--- src/rtl/switch_port_tx.sv ---
// Per-port transmitter: buffers host packets, drops bad destinations, and launches
// single-cycle pulses into a switch input port with a minimum idle gap between them.
//
// state  | meaning
// S_IDLE | may launch when enabled and a packet is queued
// S_HOLD | enforcing the idle gap after a launch (gap_cnt counts down)
module switch_port_tx #(
    parameter int ADDR_WIDTH    = 4,
    parameter int PAYLOAD_WIDTH = 8,
    parameter int PORT_ID       = 0,
    parameter int FIFO_DEPTH    = 4,
    parameter int GAP           = 2
) (
    input  logic                     clk,
    input  logic                     rst_n,
    input  logic                     host_valid,
    output logic                     host_ready,
    input  logic [ADDR_WIDTH-1:0]    host_target,
    input  logic [PAYLOAD_WIDTH-1:0] host_data,
    input  logic                     enable,
    output logic                     tx_valid,
    output logic [ADDR_WIDTH-1:0]    tx_source,
    output logic [ADDR_WIDTH-1:0]    tx_target,
    output logic [PAYLOAD_WIDTH-1:0] tx_data,
    output logic [15:0]              sent_cnt,
    output logic [15:0]              drop_cnt,
    output logic                     busy
);
    localparam int PTR_W   = (FIFO_DEPTH > 1) ? $clog2(FIFO_DEPTH) : 1;
    localparam int CNT_W   = PTR_W + 1;
    localparam int ENTRY_W = ADDR_WIDTH + PAYLOAD_WIDTH;
    localparam logic [CNT_W-1:0]      FULL    = CNT_W'(FIFO_DEPTH);
    localparam logic [CNT_W-1:0]      CNT_ONE = CNT_W'(1);
    localparam logic [ADDR_WIDTH-1:0] ONE     = ADDR_WIDTH'(1);
    localparam logic [ADDR_WIDTH-1:0] SELF    = ONE << PORT_ID;
    localparam logic [3:0]            GAP_LD  = 4'(GAP);

    typedef enum logic {S_IDLE, S_HOLD} state_t;

    state_t     state, state_nxt;
    logic [3:0] gap_cnt, gap_cnt_nxt;

    logic [ENTRY_W-1:0] mem [FIFO_DEPTH];
    logic [PTR_W-1:0]   wr_ptr, rd_ptr;
    logic [CNT_W-1:0]   count;

    logic accept, target_ok, push, pop, launch;

    // Exactly one bit set, and not addressed back to our own port.
    assign target_ok = (host_target != '0) &&
                       ((host_target & (host_target - ONE)) == '0) &&
                       (host_target != SELF);

    assign host_ready = (count != FULL);
    assign accept     = host_valid && host_ready;
    assign busy       = (state != S_IDLE) || (count != '0) || tx_valid;

    // FSM: state register
    always_ff @(posedge clk or negedge rst_n) begin
        if (!rst_n) begin
            state   <= S_IDLE;
            gap_cnt <= 4'd0;
        end else begin
            state   <= state_nxt;
            gap_cnt <= gap_cnt_nxt;
        end
    end

    // FSM: next state
    always_comb begin
        state_nxt   = state;
        gap_cnt_nxt = gap_cnt;
        case (state)
            S_IDLE: begin
                if (launch && (GAP != 0)) begin
                    state_nxt   = S_HOLD;
                    gap_cnt_nxt = GAP_LD;
                end
            end
            S_HOLD: begin
                gap_cnt_nxt = gap_cnt - 4'd1;
                if (gap_cnt == 4'd1)
                    state_nxt = S_IDLE;
            end
            default: state_nxt = S_IDLE;
        endcase
    end

    // FSM: outputs
    always_comb begin
        launch = (state == S_IDLE) && enable && (count != '0);
        pop    = launch;
        push   = accept && target_ok;
    end

    always_ff @(posedge clk) begin
        if (push)
            mem[wr_ptr] <= {host_target, host_data};
    end

    always_ff @(posedge clk or negedge rst_n) begin
        if (!rst_n) begin
            wr_ptr <= '0;
            rd_ptr <= '0;
            count  <= '0;
        end else begin
            if (push)
                wr_ptr <= wr_ptr + 1'b1;
            if (pop)
                rd_ptr <= rd_ptr + 1'b1;
            case ({push, pop})
                2'b10:   count <= count + CNT_ONE;
                2'b01:   count <= count - CNT_ONE;
                default: count <= count;
            endcase
        end
    end

    // Fields are forced to zero whenever no pulse is being launched.
    always_ff @(posedge clk or negedge rst_n) begin
        if (!rst_n) begin
            tx_valid  <= 1'b0;
            tx_source <= '0;
            tx_target <= '0;
            tx_data   <= '0;
        end else if (launch) begin
            tx_valid               <= 1'b1;
            tx_source              <= SELF;
            {tx_target, tx_data}   <= mem[rd_ptr];
        end else begin
            tx_valid  <= 1'b0;
            tx_source <= '0;
            tx_target <= '0;
            tx_data   <= '0;
        end
    end

    always_ff @(posedge clk or negedge rst_n) begin
        if (!rst_n) begin
            sent_cnt <= 16'd0;
            drop_cnt <= 16'd0;
        end else begin
            if (launch && (sent_cnt != 16'hFFFF))
                sent_cnt <= sent_cnt + 16'd1;
            if (accept && !target_ok && (drop_cnt != 16'hFFFF))
                drop_cnt <= drop_cnt + 16'd1;
        end
    end

endmodule

--- config.mk ---
export PLATFORM = asap7
export DESIGN_NAME = switch_port_tx
export DESIGN_NICKNAME = d
export VERILOG_FILES = /design/src/rtl/switch_port_tx.sv
export SDC_FILE = /design/constraint.sdc
export NUM_CORES = 1
export LEC_CHECK = 0
export BUFFER_PORTS_ARGS = -buffer_cell BUFx2_ASAP7_75t_R
export CORE_UTILIZATION = 55
export CORNER = BC
export DETAILED_ROUTE_END_ITERATION = 6
export PLACE_DENSITY = 0.77
export SLEW_MARGIN = 20
export SYNTH_ARGS = -nofsm -noshare
export SYNTH_HDL_FRONTEND = slang
export SYNTH_SLANG_ARGS = --single-unit
--- constraint.sdc ---
# times in ps, capacitances in fF
create_clock -name clk -period 310 [get_ports clk]
set_clock_uncertainty 20 [all_clocks]
set_input_delay 15.5 -clock clk [delete_from_list [all_inputs] [get_ports clk]]
set_output_delay 15.5 -clock clk [all_outputs]
set_load 2 [all_outputs]
Word level (Yosys, flattened, before mapping) --
Memory sizes are Yosys's and may differ from the RTL's. Index checks and enable logic that the tools add are counted. Widths: inputs -> output; s select.
Cells by class: add/subtract/negate cells 8, $mul 0, divide/modulo/power cells 0, magnitude comparators 0, equality and inequality tests 8, shifts and indexed selects 0, mux-type cells 11, bitwise logic cells 2, reduce and logical (&&, ||, !) cells 16
Operators with widths (number):
- $add 16x1->16 const B | 2
- $ne 16x16->1 const B | 2
- $logic_and 1x1->1 | 9
- $mux 4 | 2
- $mux 8 | 1
- $pmux 4 s2 | 1
- $sub 4x1->4 const B | 2
- $pmux 3 s2 | 1
- $mux 1 | 5
- $add 2x1->2 const B | 2
- $and 4x4->4 | 1
- $eq 4x1->1 const B | 1
- $logic_not 4->1 | 1
- $ne 4x1->1 const B | 1
- $reduce_bool 4->1 | 1
- $add 3x1->3 const B | 1
- $ne 3x3->1 const B | 1
- $reduce_bool 3->1 | 1
- $sub 3x1->3 const B | 1
- $eq 2x1->1 const B | 1
- $eq 2x2->1 const B | 1
- $logic_or 1x1->1 | 2
- $ne 2x2->1 const B | 1
- $pmux 1 s2 | 1
- 3 further kinds | 3
Word-level totals: register bits 58, bits in latches 0, memory bits (writable) 48, bits in read-only memories 0, input port bits 16, output and inout port bits 51, memories kept 1
Memories:
- mem | depth 4, bits a word 12, rd ports 1, clocked after memory_dff 0, write ports 1, RTL line 43 | logic [ENTRY_W-1:0] mem [FIFO_DEPTH];

Logic depth before layout (Yosys ltp) --
Gate-level depths: netlist (run 1).
depth after elaboration 8, depth in mapped cells 8, gate-level depth less buffers 6

Least setup slack after synthesis (run 1) --
Ideal clock, no wire load.
path kind flip-flop to flip-flop, start reg sent_cnt[0], end reg sent_cnt[12], data arrival time 194.3 ps, path slack 80.4 ps, stages on the path, launching flop included 6, cells stage by stage DFFASRHQNx1 -> OR5x1 -> OR4x1 -> OR3x2 -> OR4x1 -> XNOR2x1
On the way: word-level cells in the longest chain between the ends 2
Ends and longest elaborated chain:
- from (decl) | RTL line 25 | output logic [15:0] sent_cnt,
- from (signal assigned) | RTL line 144 | sent_cnt <= sent_cnt + 16'd1;
- branches (longest 2 deep; another with $add 16x1->16)
Several ways; the timed one is not identified. A chain may end at the register's enable or synchronous reset.

Worst setup path after layout (run 1) --
start reg count[0], end mem mem[1][3] (netlist bit)
On the way: word-level cells in the longest chain between the ends 5
Ends and longest elaborated chain:
- from (decl) | RTL line 45 | logic [CNT_W-1:0] count;
- from (signal assigned) | RTL line 112 | 2'b10: count <= count + CNT_ONE;
- from (signal assigned) | RTL line 113 | 2'b01: count <= count - CNT_ONE;
- from (signal assigned) | RTL line 114 | default: count <= count;
- $ne 3x3->1 | RTL line 54 | assign host_ready = (count != FULL);
- $logic_and 1x1->1 | RTL line 55 | assign accept = host_valid && host_ready;
- $logic_and 1x1->1 | RTL line 93 | push = accept && target_ok;
- $mux 1 | RTL line 97 | if (push)
- $mux 1 (implied by the code) | RTL line 98 | mem[wr_ptr] <= {host_target, host_data};
- to (decl) | RTL line 43
Every way passes these cells.

==> impl_metrics.env, run 1 <==
export IMPL_hold_class="primary input to flip-flop"
export IMPL_crit_end="mem[1][3]$_DFFE_PP_"
export IMPL_ff_latch_area_sq_um=35.60
export IMPL_grt_max_degree=51
export IMPL_critPathLaunchType="flip-flop"
export IMPL_required_ps=341
export IMPL_htreeDepth=3
export IMPL_die_width_microns=13.36
export IMPL_yosysMostFrequentCell="INVx1"
export IMPL_grt_overflow=0
export IMPL_drive_above_1_share_pct=34.65
export IMPL_critical_path_endpoint_type="flip-flop"
export IMPL_synthCells=502
export IMPL_fillCellCount=656
export IMPL_grt_pass1_wl_microns=2027
export IMPL_yosysWarnings=1
export IMPL_reg2reg_depth=7
export IMPL_leakage_nw=45.89
export IMPL_synth_top_area_share_pct=30.42
export IMPL_cts_sinks=105
export IMPL_rr_startpoint="count[0]$_DFFE_PN0P_"
export IMPL_vias_per_cell=6.208
export IMPL_drt_iter0_drc=63
export IMPL_wl_per_cell_microns=1.569
export IMPL_row_count=41
export IMPL_rrSetupSlack_ps=62
export IMPL_worst_setup_path_type="flip-flop to flip-flop"
export IMPL_crit_arrival_ps=279
export IMPL_rsz0062_at_grt="false"
export IMPL_synthTopCellsByCount="80 x INVx1, 57 x DFFASRHQNx1, 56 x NOR2x1"
export IMPL_timing_hold_ws_ps=2.533
export IMPL_dr_wl_m4_microns=87
export IMPL_cts_tree="done"
export IMPL_cp_max_fo=23
export IMPL_min_period_over_period_pct=80.03
export IMPL_diodes=0
export IMPL_cts_clk_slew_worst_paths_ps=22
export IMPL_cts_resized=0
export IMPL_start_util_pct=56.84
export IMPL_clock_latency_ps=50
export IMPL_dieArea_sq_um=178.6
export IMPL_final_antenna_net_count=0
export IMPL_synth_seq_cells=105
export IMPL_outcome="complete, no violations"
export IMPL_root_buffer="BUFx4"
export IMPL_setup_viol=0
export IMPL_core_sq_um=124.9
export IMPL_synthSimpleGateAreaFrac_pct=20.55
export IMPL_port_buffers=63
export IMPL_die_height_microns=13.36
export IMPL_fin_crit_ps=248.1
export IMPL_synthXorXnorAreaFrac_pct=6.898
export IMPL_place_gp_congestion=0.5367
export IMPL_ys_seq_area_share_pct=50.13
export IMPL_wl_m2_microns=468
export IMPL_relSlewSlack_pct=54.90
export IMPL_maxSlewViolCount=0
export IMPL_synth_largest_area_cell="DFFASRHQNx1"
export IMPL_crit_path_start="count[0]$_DFFE_PN0P_"
export IMPL_drc=0
export IMPL_firstDrtPassIters=3
export IMPL_rr_endpoint="mem[1][3]$_DFFE_PP_"
export IMPL_numCtsBuffers=9
export IMPL_synth_async_reset_ratio_pct=54.29
export IMPL_synth_compound_area_share_pct=14.43
export IMPL_wl_m3_microns=604
export IMPL_fmax_mhz=4031
export IMPL_setup_tns_ps=0
export IMPL_area_delta_synth_final_pct=21.37
export IMPL_netlist_area_sq_um=71.02
export IMPL_avgSynthCellArea_sq_um=0.1415
export IMPL_cts_max_path_buffers=2
export IMPL_grt_pass1_vias=4536
export IMPL_hold_violations=0
export IMPL_fin_nets=695
export IMPL_multi_input_area_sq_um=29.74
export IMPL_ys_flop_type="DFFASRHQNx1"
export IMPL_powerDensity_nw_per_um2=27180
export IMPL_synthTopCellsByArea="DFFASRHQNx1 30%, DFFHQNx1 20%, NOR2x1 6.9%, AO21x1 5.5%, XNOR2x2 5.2%"
export IMPL_worstMarginPinSlew_ps=144.3
export IMPL_hpwl_microns=780.4
export IMPL_peakVddDrop_mv=14.95
export IMPL_via_count=4755
export IMPL_grt_usage_pct=8.598
export IMPL_max_cap_violations=0
export IMPL_ys_types=34
export IMPL_synth_comb_area_leader="simple AND/OR/NAND/NOR gates"
export IMPL_boundaryPins=67
export IMPL_synthAdderAreaFrac_pct=0
export IMPL_routed_wl_microns=1202
==> worst max-delay path, cell delays in order (launching register included) <==
cell,delay [ps]
DFFASRHQNx1,65
NAND2x1,30
OA21x2,29
AND4x1,24
BUFx3,32
NOR2x1,13
AO21x1,17
BUFx2,14
==> report_power, final <==
group	switching (mW)	internal, mW
logic	0.405	0.543
registers	0.215	0.837
clock network	0.179	0.164
==> state kept, by name, summed over array words and instances, names as in the netlist <==
register	cells
mem	48
rd_ptr	2
wr_ptr	2
sent_cnt	16
tx_source	1
gap_cnt	4
count	3
tx_data	8
state	1
tx_target	4
drop_cnt	16
==> layout by cell type, fill, tap and decap left out, drive strengths merged, types with 2 or more instances in the layout <==
cell,count
AND2,9
AND3,8
AND4,4
AO21,45
AOI21,4
BUF,147
DFFASRHQN,57
DFFHQN,48
INV,83
NAND2,34
NOR2,56
NOR3,2
OA21,16
OA211,25
OAI21,8
OR2,6
OR3,17
OR4,15
OR5,5
TIEHI,57
TIELO,3
XNOR2,28
XOR2,2
==> worst min-delay path by stage <==
| stage | endpoint | slack [ps] | startpoint | cells after the start |
|---|---|---|---|---|
| 3_5_place_dp | mem[0][2]$_DFFE_PP_ | 15 | host_data[2] | 2 |
| 3_3_place_gp | mem[2][6]$_DFFE_PP_ | 15 | host_data[6] | 2 |
| 4_1_cts | gap_cnt[0]$_DFFE_PN0P_ | 0.4 | enable | 6 |
| 5_1_grt | mem[2][9]$_DFFE_PP_ | 0.2 | host_target[1] | 5 |
| 2_1_floorplan | count[0]$_DFFE_PN0P_ | -21 | rst_n | 0 |
| 6_report | drop_cnt[15]$_DFFE_PN0P_ | 3 | host_valid | 7 |
==> cell type report <==
| class | instances | share of cell area [%] |
|---|---|---|
| Sequential cell | 105 | 41.31 |
| Multi-Input combinational cell | 288 | 34.51 |
| Timing Repair Buffer | 134 | 11.43 |
| Inverter | 81 | 4.144 |
| Tie cell | 60 | 3.045 |
| Tap cell | 82 | 2.774 |
| Clock buffer | 13 | 2.182 |
| Clock inverter | 3 | 0.6089 |
==> through the flow <==
step	cell area [sq um]	worst slack (ps)	power (mW)	instances	utilization, %
floorplan	73.56	80.36	1.831	560	-
global placement	79.05	76.35	1.948	685	63.27
detailed placement	79.05	72.35	1.965	685	63.27
CTS	86.12	64.39	2.344	765	68.93
global route	86.20	54.98	2.420	766	68.99
finish	86.20	61.89	2.343	766	68.99
==> routing by layer <==
| metal | vias to the layer above | global-route usage [%] | part of all wire, % |
|---|---|---|---|
| M2 | 2590 | 18.64 | 39 |
| M3 | 221 | 17.76 | 50 |
| M5 | 0 | 2.806 | 3.4 |
| M6 | 0 | 0 | 0 |
| M1 | 1897 | - | - |
| M7 | - | 0 | 0 |
| M4 | 47 | 2.998 | 7.2 |
==> timing repair <==
action | in CTS | in global routing
hold buffers | 64 | 1
setup buffers | 0 | 0
endpoints found under the hold margin | 117 | 1
==> cell families after synthesis <==
kind of cell              after synthesis
other                                   2
AOI/OAI and AO/OA                     100
DFF                                   105
buffers and inverters                 107
xor gates and xnor gates               30
and+or+nand+nor                       158
Power figures use the tool's default switching activity.
==> run 2, diff against run 1 <==
--- a/config.mk
+++ b/config.mk
@@ -5,11 +5,12 @@
 export SDC_FILE = /design/constraint.sdc
 export NUM_CORES = 1
 export LEC_CHECK = 0
+export ABC_AREA = 1
 export BUFFER_PORTS_ARGS = -buffer_cell BUFx2_ASAP7_75t_R
 export CORE_UTILIZATION = 55
 export CORNER = BC
 export DETAILED_ROUTE_END_ITERATION = 6
-export PLACE_DENSITY = 0.77
+export PLACE_DENSITY = 0.76
 export SLEW_MARGIN = 20
 export SYNTH_ARGS = -nofsm -noshare
 export SYNTH_HDL_FRONTEND = slang
==> constraint.sdc (replaced) <==
# times in ps, capacitances in fF
create_clock -name clk -period 240 [get_ports clk]
set_clock_uncertainty 20 [all_clocks]
set_input_delay 12 -clock clk [delete_from_list [all_inputs] [get_ports clk]]
set_output_delay 12 -clock clk [all_outputs]
set_load 2 [all_outputs]
==> run 2 against run 1 <==
Synthesized cell count is 9.6% higher; worst hold slack better by 1.9 ps; largest cell class unchanged; non-clock buffer count is 32 higher; critical path depth did not move; routed wire length up 8.4%; clock power grew 7.3%; final cell count rose by 11%; critical path type unchanged.
==> impl_metrics.env, run 2 <==
export IMPL_drive_above_1_share_pct=31.45
export IMPL_wl_per_cell_microns=1.535
export IMPL_required_ps=257
export IMPL_root_buffer="BUFx4"
export IMPL_area_delta_synth_final_pct=22.59
export IMPL_cts_sinks=105
export IMPL_start_util_pct=56.24
export IMPL_synth_comb_area_leader="compound AO/OA/AOI/OAI gates"
export IMPL_via_count=5173
export IMPL_ys_seq_area_share_pct=46.32
export IMPL_layout_cells_non_filler=849
export IMPL_drc=0
export IMPL_synthXorXnorAreaFrac_pct=2.712
export IMPL_setup_viol=0
export IMPL_hold_violations=0
export IMPL_fmax_mhz=4296
export IMPL_rsz0062_at_grt="false"
export IMPL_synth_largest_area_cell="DFFASRHQNx1"
export IMPL_ys_flop_type="DFFASRHQNx1"
export IMPL_fin_crit_ps=232.8
export IMPL_final_common_cell="BUFx2"
export IMPL_largest_reg_flops=48
export IMPL_min_period_over_period_pct=97.00
export IMPL_grt_overflow=0
export IMPL_synth_compound_area_share_pct=22.15
export IMPL_cts_max_path_buffers=2
export IMPL_port_buffers=63
export IMPL_critical_path_endpoint_type="flip-flop"
export IMPL_netlist_area_sq_um=76.87
export IMPL_diodes=0
export IMPL_synthTopCellsByCount="93 x NOR2x1, 84 x AOI21x1, 75 x INVx1"
export IMPL_synthSimpleGateAreaFrac_pct=20.62
export IMPL_synth_seq_cells=105
export IMPL_synth_async_reset_ratio_pct=54.29
export IMPL_maxSlewViolCount=0
export IMPL_core_sq_um=136.7
export IMPL_place_gp_congestion=0.5259
export IMPL_synthCells=550
export IMPL_cp_max_fo=12
export IMPL_grt_pass1_vias=4967
export IMPL_leakage_nw=50.50
export IMPL_relSlewSlack_pct=68.63
export IMPL_fin_nets=774
export IMPL_boundaryPins=67
export IMPL_critPathLaunchType="flip-flop"
export IMPL_cts_tree="done"
export IMPL_ys_types=26
export IMPL_worst_setup_path_type="flip-flop to flip-flop"
export IMPL_worstMarginPinSlew_ps=100.4
export IMPL_hpwl_microns=955.2
export IMPL_powerDensity_nw_per_um2=30530
export IMPL_yosysMostFrequentCell="NOR2x1"
export IMPL_clock_latency_ps=51
export IMPL_yosysWarnings=1
export IMPL_setup_tns_ps=0
export IMPL_drt_iter0_drc=82
export IMPL_avgSynthCellArea_sq_um=0.1398
export IMPL_dieArea_sq_um=191.0
export IMPL_firstDrtPassIters=3
export IMPL_cts_clk_slew_worst_paths_ps=23
export IMPL_hold_class="primary input to flip-flop"
export IMPL_final_antenna_net_count=0
export IMPL_grt_pass1_wl_microns=2223
export IMPL_row_count=43
export IMPL_rrSetupSlack_ps=7
export IMPL_synth_top_area_share_pct=28.11
export IMPL_crit_arrival_ps=250
export IMPL_die_width_microns=13.82
export IMPL_die_height_microns=13.82
export IMPL_max_cap_violations=0
export IMPL_routed_wl_microns=1303
export IMPL_vias_per_cell=6.093
export IMPL_numCtsBuffers=9
export IMPL_peakVddDrop_mv=8.861
export IMPL_dp_cells=761
export IMPL_outcome="complete, no violations"
export IMPL_regMostFlops="mem"
export IMPL_synthAdderAreaFrac_pct=0
export IMPL_synthTopCellsByArea="DFFASRHQNx1 28%, DFFHQNx1 18%, AOI21x1 13%, NOR2x1 11%, NAND2x1 4.6%"
export IMPL_layout_common_cells="129 x BUFx2, 93 x NOR2x1, 84 x AOI21x1"
export IMPL_htreeDepth=3
export IMPL_grt_max_degree=32
export IMPL_grt_usage_pct=8.821
export IMPL_reg_largest_list="mem: 48 flops, drop_cnt: 16 flops, sent_cnt: 16 flops"
-- run 2: what timing repair did --
item,4_1_cts,5_1_grt
hold endpoints to repair,122,0
hold buffers,66,0
setup buffers,0,6
gates resized for setup,0,1
setup endpoints to repair,0,6
-- run 2: report_power, final --
part           switching, mW  internal, mW
Combinational          0.681         0.577
Sequential             0.208          1.04
Clock                  0.232         0.136
Total                   1.12          1.76
-- run 2: stage by stage --
stage	setup WS (ps)	hold slack, ps	instance area [sq um]	utilization [%]	power, mW
finish	7.209	4.386	94.23	68.95	2.877
global route	0.3123	2.819	94.23	68.95	2.985
CTS	2.387	0.5038	93.59	68.48	2.881
detailed placement	13.32	13.00	87.10	63.73	2.497
global placement	16.01	12.36	87.10	63.73	2.477
floorplan	4.389	-24.90	79.40	-	2.250
-- run 2: worst paths after layout --
check                                     startpoint  depth (start not counted)                      end
worst max-delay path            count[1]$_DFFE_PN0P_                          7  drop_cnt[0]$_DFFE_PN0P_
worst min-delay path                  host_target[1]                          6      mem[1][9]$_DFFE_PP_
worst max register to register  count[1]$_DFFE_PN0P_                          7  drop_cnt[0]$_DFFE_PN0P_
worst min register to register   mem[1][8]$_DFFE_PP_                          1      mem[1][8]$_DFFE_PP_
max in group asynchronous                      rst_n                          6  drop_cnt[6]$_DFFE_PN0P_
min in group asynchronous                      rst_n                          7   gap_cnt[3]$_DFFE_PN0P_
-- run 2: cell type report --
type / count / area (sq um)
Clock buffer: 10 / 1.152
Clock inverter: 6 / 0.5249
Fill cell: 740 / 42.44
Inverter: 79 / 3.514
Multi-Input combinational cell: 337 / 34.96
Sequential cell: 105 / 35.60
Tap cell: 86 / 2.508
Tie cell: 60 / 2.624
Timing Repair Buffer: 166 / 13.34
-- run 2: logic make-up (layout without fill, tap and decap cells) --
kind of cell | count (synthesis) | in the layout
buf+inv | 106 | 261
compound gates | 156 | 156
xor+xnor | 13 | 13
simple gates | 168 | 168
flops | 105 | 105
other cells | 2 | 60
-- run 2: critical path, stage by stage, from the launching register on --
cell and delay (ps):
DFFASRHQNx1 56, NAND2x1 21, OA21x2 26, OAI21x1 9, BUFx2 19, AOI21x1 18
BUFx6f 21, XOR2x2 26
-- run 2: layer usage --
layer / wire, microns / vias to the layer above / track usage (%)
M1: - / 2078 / -
M6: 0 / 0 / 0
M2: 505 / 2830 / 20.26
M3: 655 / 219 / 17.75
M4: 100 / 46 / 2.061
M7: 0 / - / 0
M5: 41 / 0 / 3.119
==> run 3, diff against run 2 <==
--- a/config.mk
+++ b/config.mk
@@ -5,12 +5,12 @@
 export SDC_FILE = /design/constraint.sdc
 export NUM_CORES = 1
 export LEC_CHECK = 0
-export ABC_AREA = 1
 export BUFFER_PORTS_ARGS = -buffer_cell BUFx2_ASAP7_75t_R
 export CORE_UTILIZATION = 55
 export CORNER = BC
 export DETAILED_ROUTE_END_ITERATION = 6
-export PLACE_DENSITY = 0.76
+export MAX_ROUTING_LAYER = M5
+export PLACE_DENSITY = 0.77
 export SLEW_MARGIN = 20
 export SYNTH_ARGS = -nofsm -noshare
 export SYNTH_HDL_FRONTEND = slang
==> run 3 against run 2 <==
First-iteration DRC count is 9.8% lower; clock power is 2% lower; register-to-register slack hardly changed; total power is 5.3% higher; sequential power is 3% higher; via count is 7.0% lower; final cell count is 7.1% lower; non-clock buffer count is 9 lower; critical endpoint is now sent_cnt[12]$_DFFE_PN0P_; routed wire length is 6.2% lower; die area is 6.5% lower; combinational power is 9.5% higher; worst hold slack worse by 1.4 ps.
==> impl_metrics.env, run 3 (synthesis results as in run 1) <==
export IMPL_dieArea_sq_um=178.6
export IMPL_multi_input_area_sq_um=29.74
export IMPL_rrSetupSlack_ps=6
export IMPL_ff_latch_area_sq_um=35.60
export IMPL_cts_sinks=105
export IMPL_core_sq_um=124.9
export IMPL_fin_crit_ps=234.3
export IMPL_boundaryPins=67
export IMPL_setup_viol=0
export IMPL_cts_resized=0
export IMPL_place_gp_congestion=0.5525
export IMPL_powerDensity_nw_per_um2=34520
export IMPL_row_count=41
export IMPL_start_util_pct=56.84
export IMPL_relSlewSlack_pct=65.26
export IMPL_cp_common_cell="OR4x1"
export IMPL_cp_max_fo=5
export IMPL_total_power_mw=3.029
export IMPL_cts_tree="done"
export IMPL_drc=0
export IMPL_reg_largest_list="mem: 48 flops, drop_cnt: 16 flops, sent_cnt: 16 flops"
export IMPL_final_common_cell="BUFx2"
export IMPL_rsz0062_at_grt="false"
export IMPL_numCtsBuffers=9
export IMPL_max_stage_delay_ps=51
export IMPL_grt_max_degree=51
export IMPL_grt_overflow=0
export IMPL_grt_pass1_vias=4704
export IMPL_htreeDepth=3
export IMPL_required_ps=256
export IMPL_regMostFlops="mem"
export IMPL_cts_max_path_buffers=2
export IMPL_leakage_nw=47.28
export IMPL_layout_common_cells="133 x BUFx2, 80 x INVx1, 57 x DFFASRHQNx1, 57 x TIEHIx1, 56 x NOR2x1"
export IMPL_diodes=0
export IMPL_vias_per_cell=6.096
export IMPL_via_count=4810
export IMPL_drive_above_1_share_pct=36.78
export IMPL_area_delta_synth_final_pct=23.57
export IMPL_largest_reg_flops=48
export IMPL_grt_usage_pct=11.62
export IMPL_hold_class="primary input to async pin"
export IMPL_wl_per_cell_microns=1.549
export IMPL_drt_iter0_drc=74
export IMPL_fmax_mhz=4268
export IMPL_min_period_over_period_pct=97.62
export IMPL_clock_latency_ps=49
export IMPL_placed_cell_area_sq_um=81.06
export IMPL_grt_pass1_wl_microns=2087
export IMPL_root_buffer="BUFx4"
export IMPL_slowest_stage="DFFASRHQNx1"
export IMPL_die_width_microns=13.36
export IMPL_critical_path_endpoint_type="flip-flop"
export IMPL_crit_arrival_ps=250
export IMPL_critPathLaunchType="flip-flop"
export IMPL_port_buffers=63
export IMPL_max_cap_violations=0
export IMPL_outcome="complete, no violations"
export IMPL_crit_family="simple AND/OR/NAND/NOR gates"
export IMPL_hpwl_microns=835.3
export IMPL_worstMarginPinSlew_ps=111.2
export IMPL_cp_buffers_inverters=0
export IMPL_fillCellCount=638
export IMPL_fin_nets=718
export IMPL_worst_setup_path_type="flip-flop to flip-flop"
export IMPL_hold_violations=0
export IMPL_peakVddDrop_mv=18.33
export IMPL_routed_wl_microns=1222
export IMPL_cp_cell_sequence="OR5x1 -> OR4x1 -> OR3x2 -> OR4x1 -> XNOR2x1"
export IMPL_fin_area_sq_um=87.76
export IMPL_post_route_util_pct=70.24
export IMPL_maxSlewViolCount=0
export IMPL_die_height_microns=13.36
export IMPL_setup_tns_ps=0
export IMPL_final_antenna_net_count=0
export IMPL_firstDrtPassIters=3
export IMPL_cts_clk_slew_worst_paths_ps=22
[run 3: repair_timing]
action / 4_1_cts / 5_1_grt
setup endpoints to repair: 0 / 1
hold endpoints to repair: 101 / 0
hold buffers: 68 / 0
setup buffers: 0 / 1
[run 3: final cells by class]
cell class | count | share of cell area (%)
multi-input cells | 288 | 33.89
repair buffers | 157 | 13.87
tie cells | 60 | 2.991
inverters | 81 | 4.070
clock buffers | 13 | 1.612
flip-flops and latches | 105 | 40.57
clock inverters | 3 | 0.2658
well taps | 82 | 2.725
[run 3: metal layers]
metal	vias to the layer above	wire, microns	global-route usage [%]
M1	1941	-	-
M2	2597	468	19.76
M3	220	624	18.54
M4	52	84	2.036
M5	0	45	3.200
M6	0	0	-
M7	-	0	-
[run 3: report_power, final]
part           total [mW]  switching (mW)  internal [mW]
registers            1.29           0.212           1.08
logic                1.38           0.605          0.770
clock network       0.361           0.213          0.148
total                3.03            1.03           2.00
[run 3: path summary, 6_finish.rpt]
| kind | depth (start not counted) | end | from |
|---|---|---|---|
| max | 5 | sent_cnt[12]$_DFFE_PN0P_ | sent_cnt[0]$_DFFE_PN0P_ |
| min | 6 | sent_cnt[9]$_DFFE_PN0P_ | rst_n |
| max reg2reg | 5 | sent_cnt[12]$_DFFE_PN0P_ | sent_cnt[0]$_DFFE_PN0P_ |
| min reg2reg | 1 | mem[1][8]$_DFFE_PP_ | mem[1][8]$_DFFE_PP_ |
| max in group asynchronous | 5 | tx_data[2]$_DFF_PN0_ | rst_n |
| min in group clk | 6 | drop_cnt[15]$_DFFE_PN0P_ | host_target[0] |
[run 3: per-stage QoR]
stage	std cells	setup slack [ps]	hold WS, ps
after detailed placement	704	6.856	11.50
after CTS	788	3.836	1.329
final	789	5.722	2.970
after global routing	789	1.990	1.936
after floorplan	560	10.36	-24.90
after global placement	704	8.893	11.23
[run 3: worst min-delay path, cell delays in order]
cell and delay [ps]:
BUFx2 10, BUFx2 12, BUFx2 11, BUFx2 12
BUFx2 15, BUFx6f 21
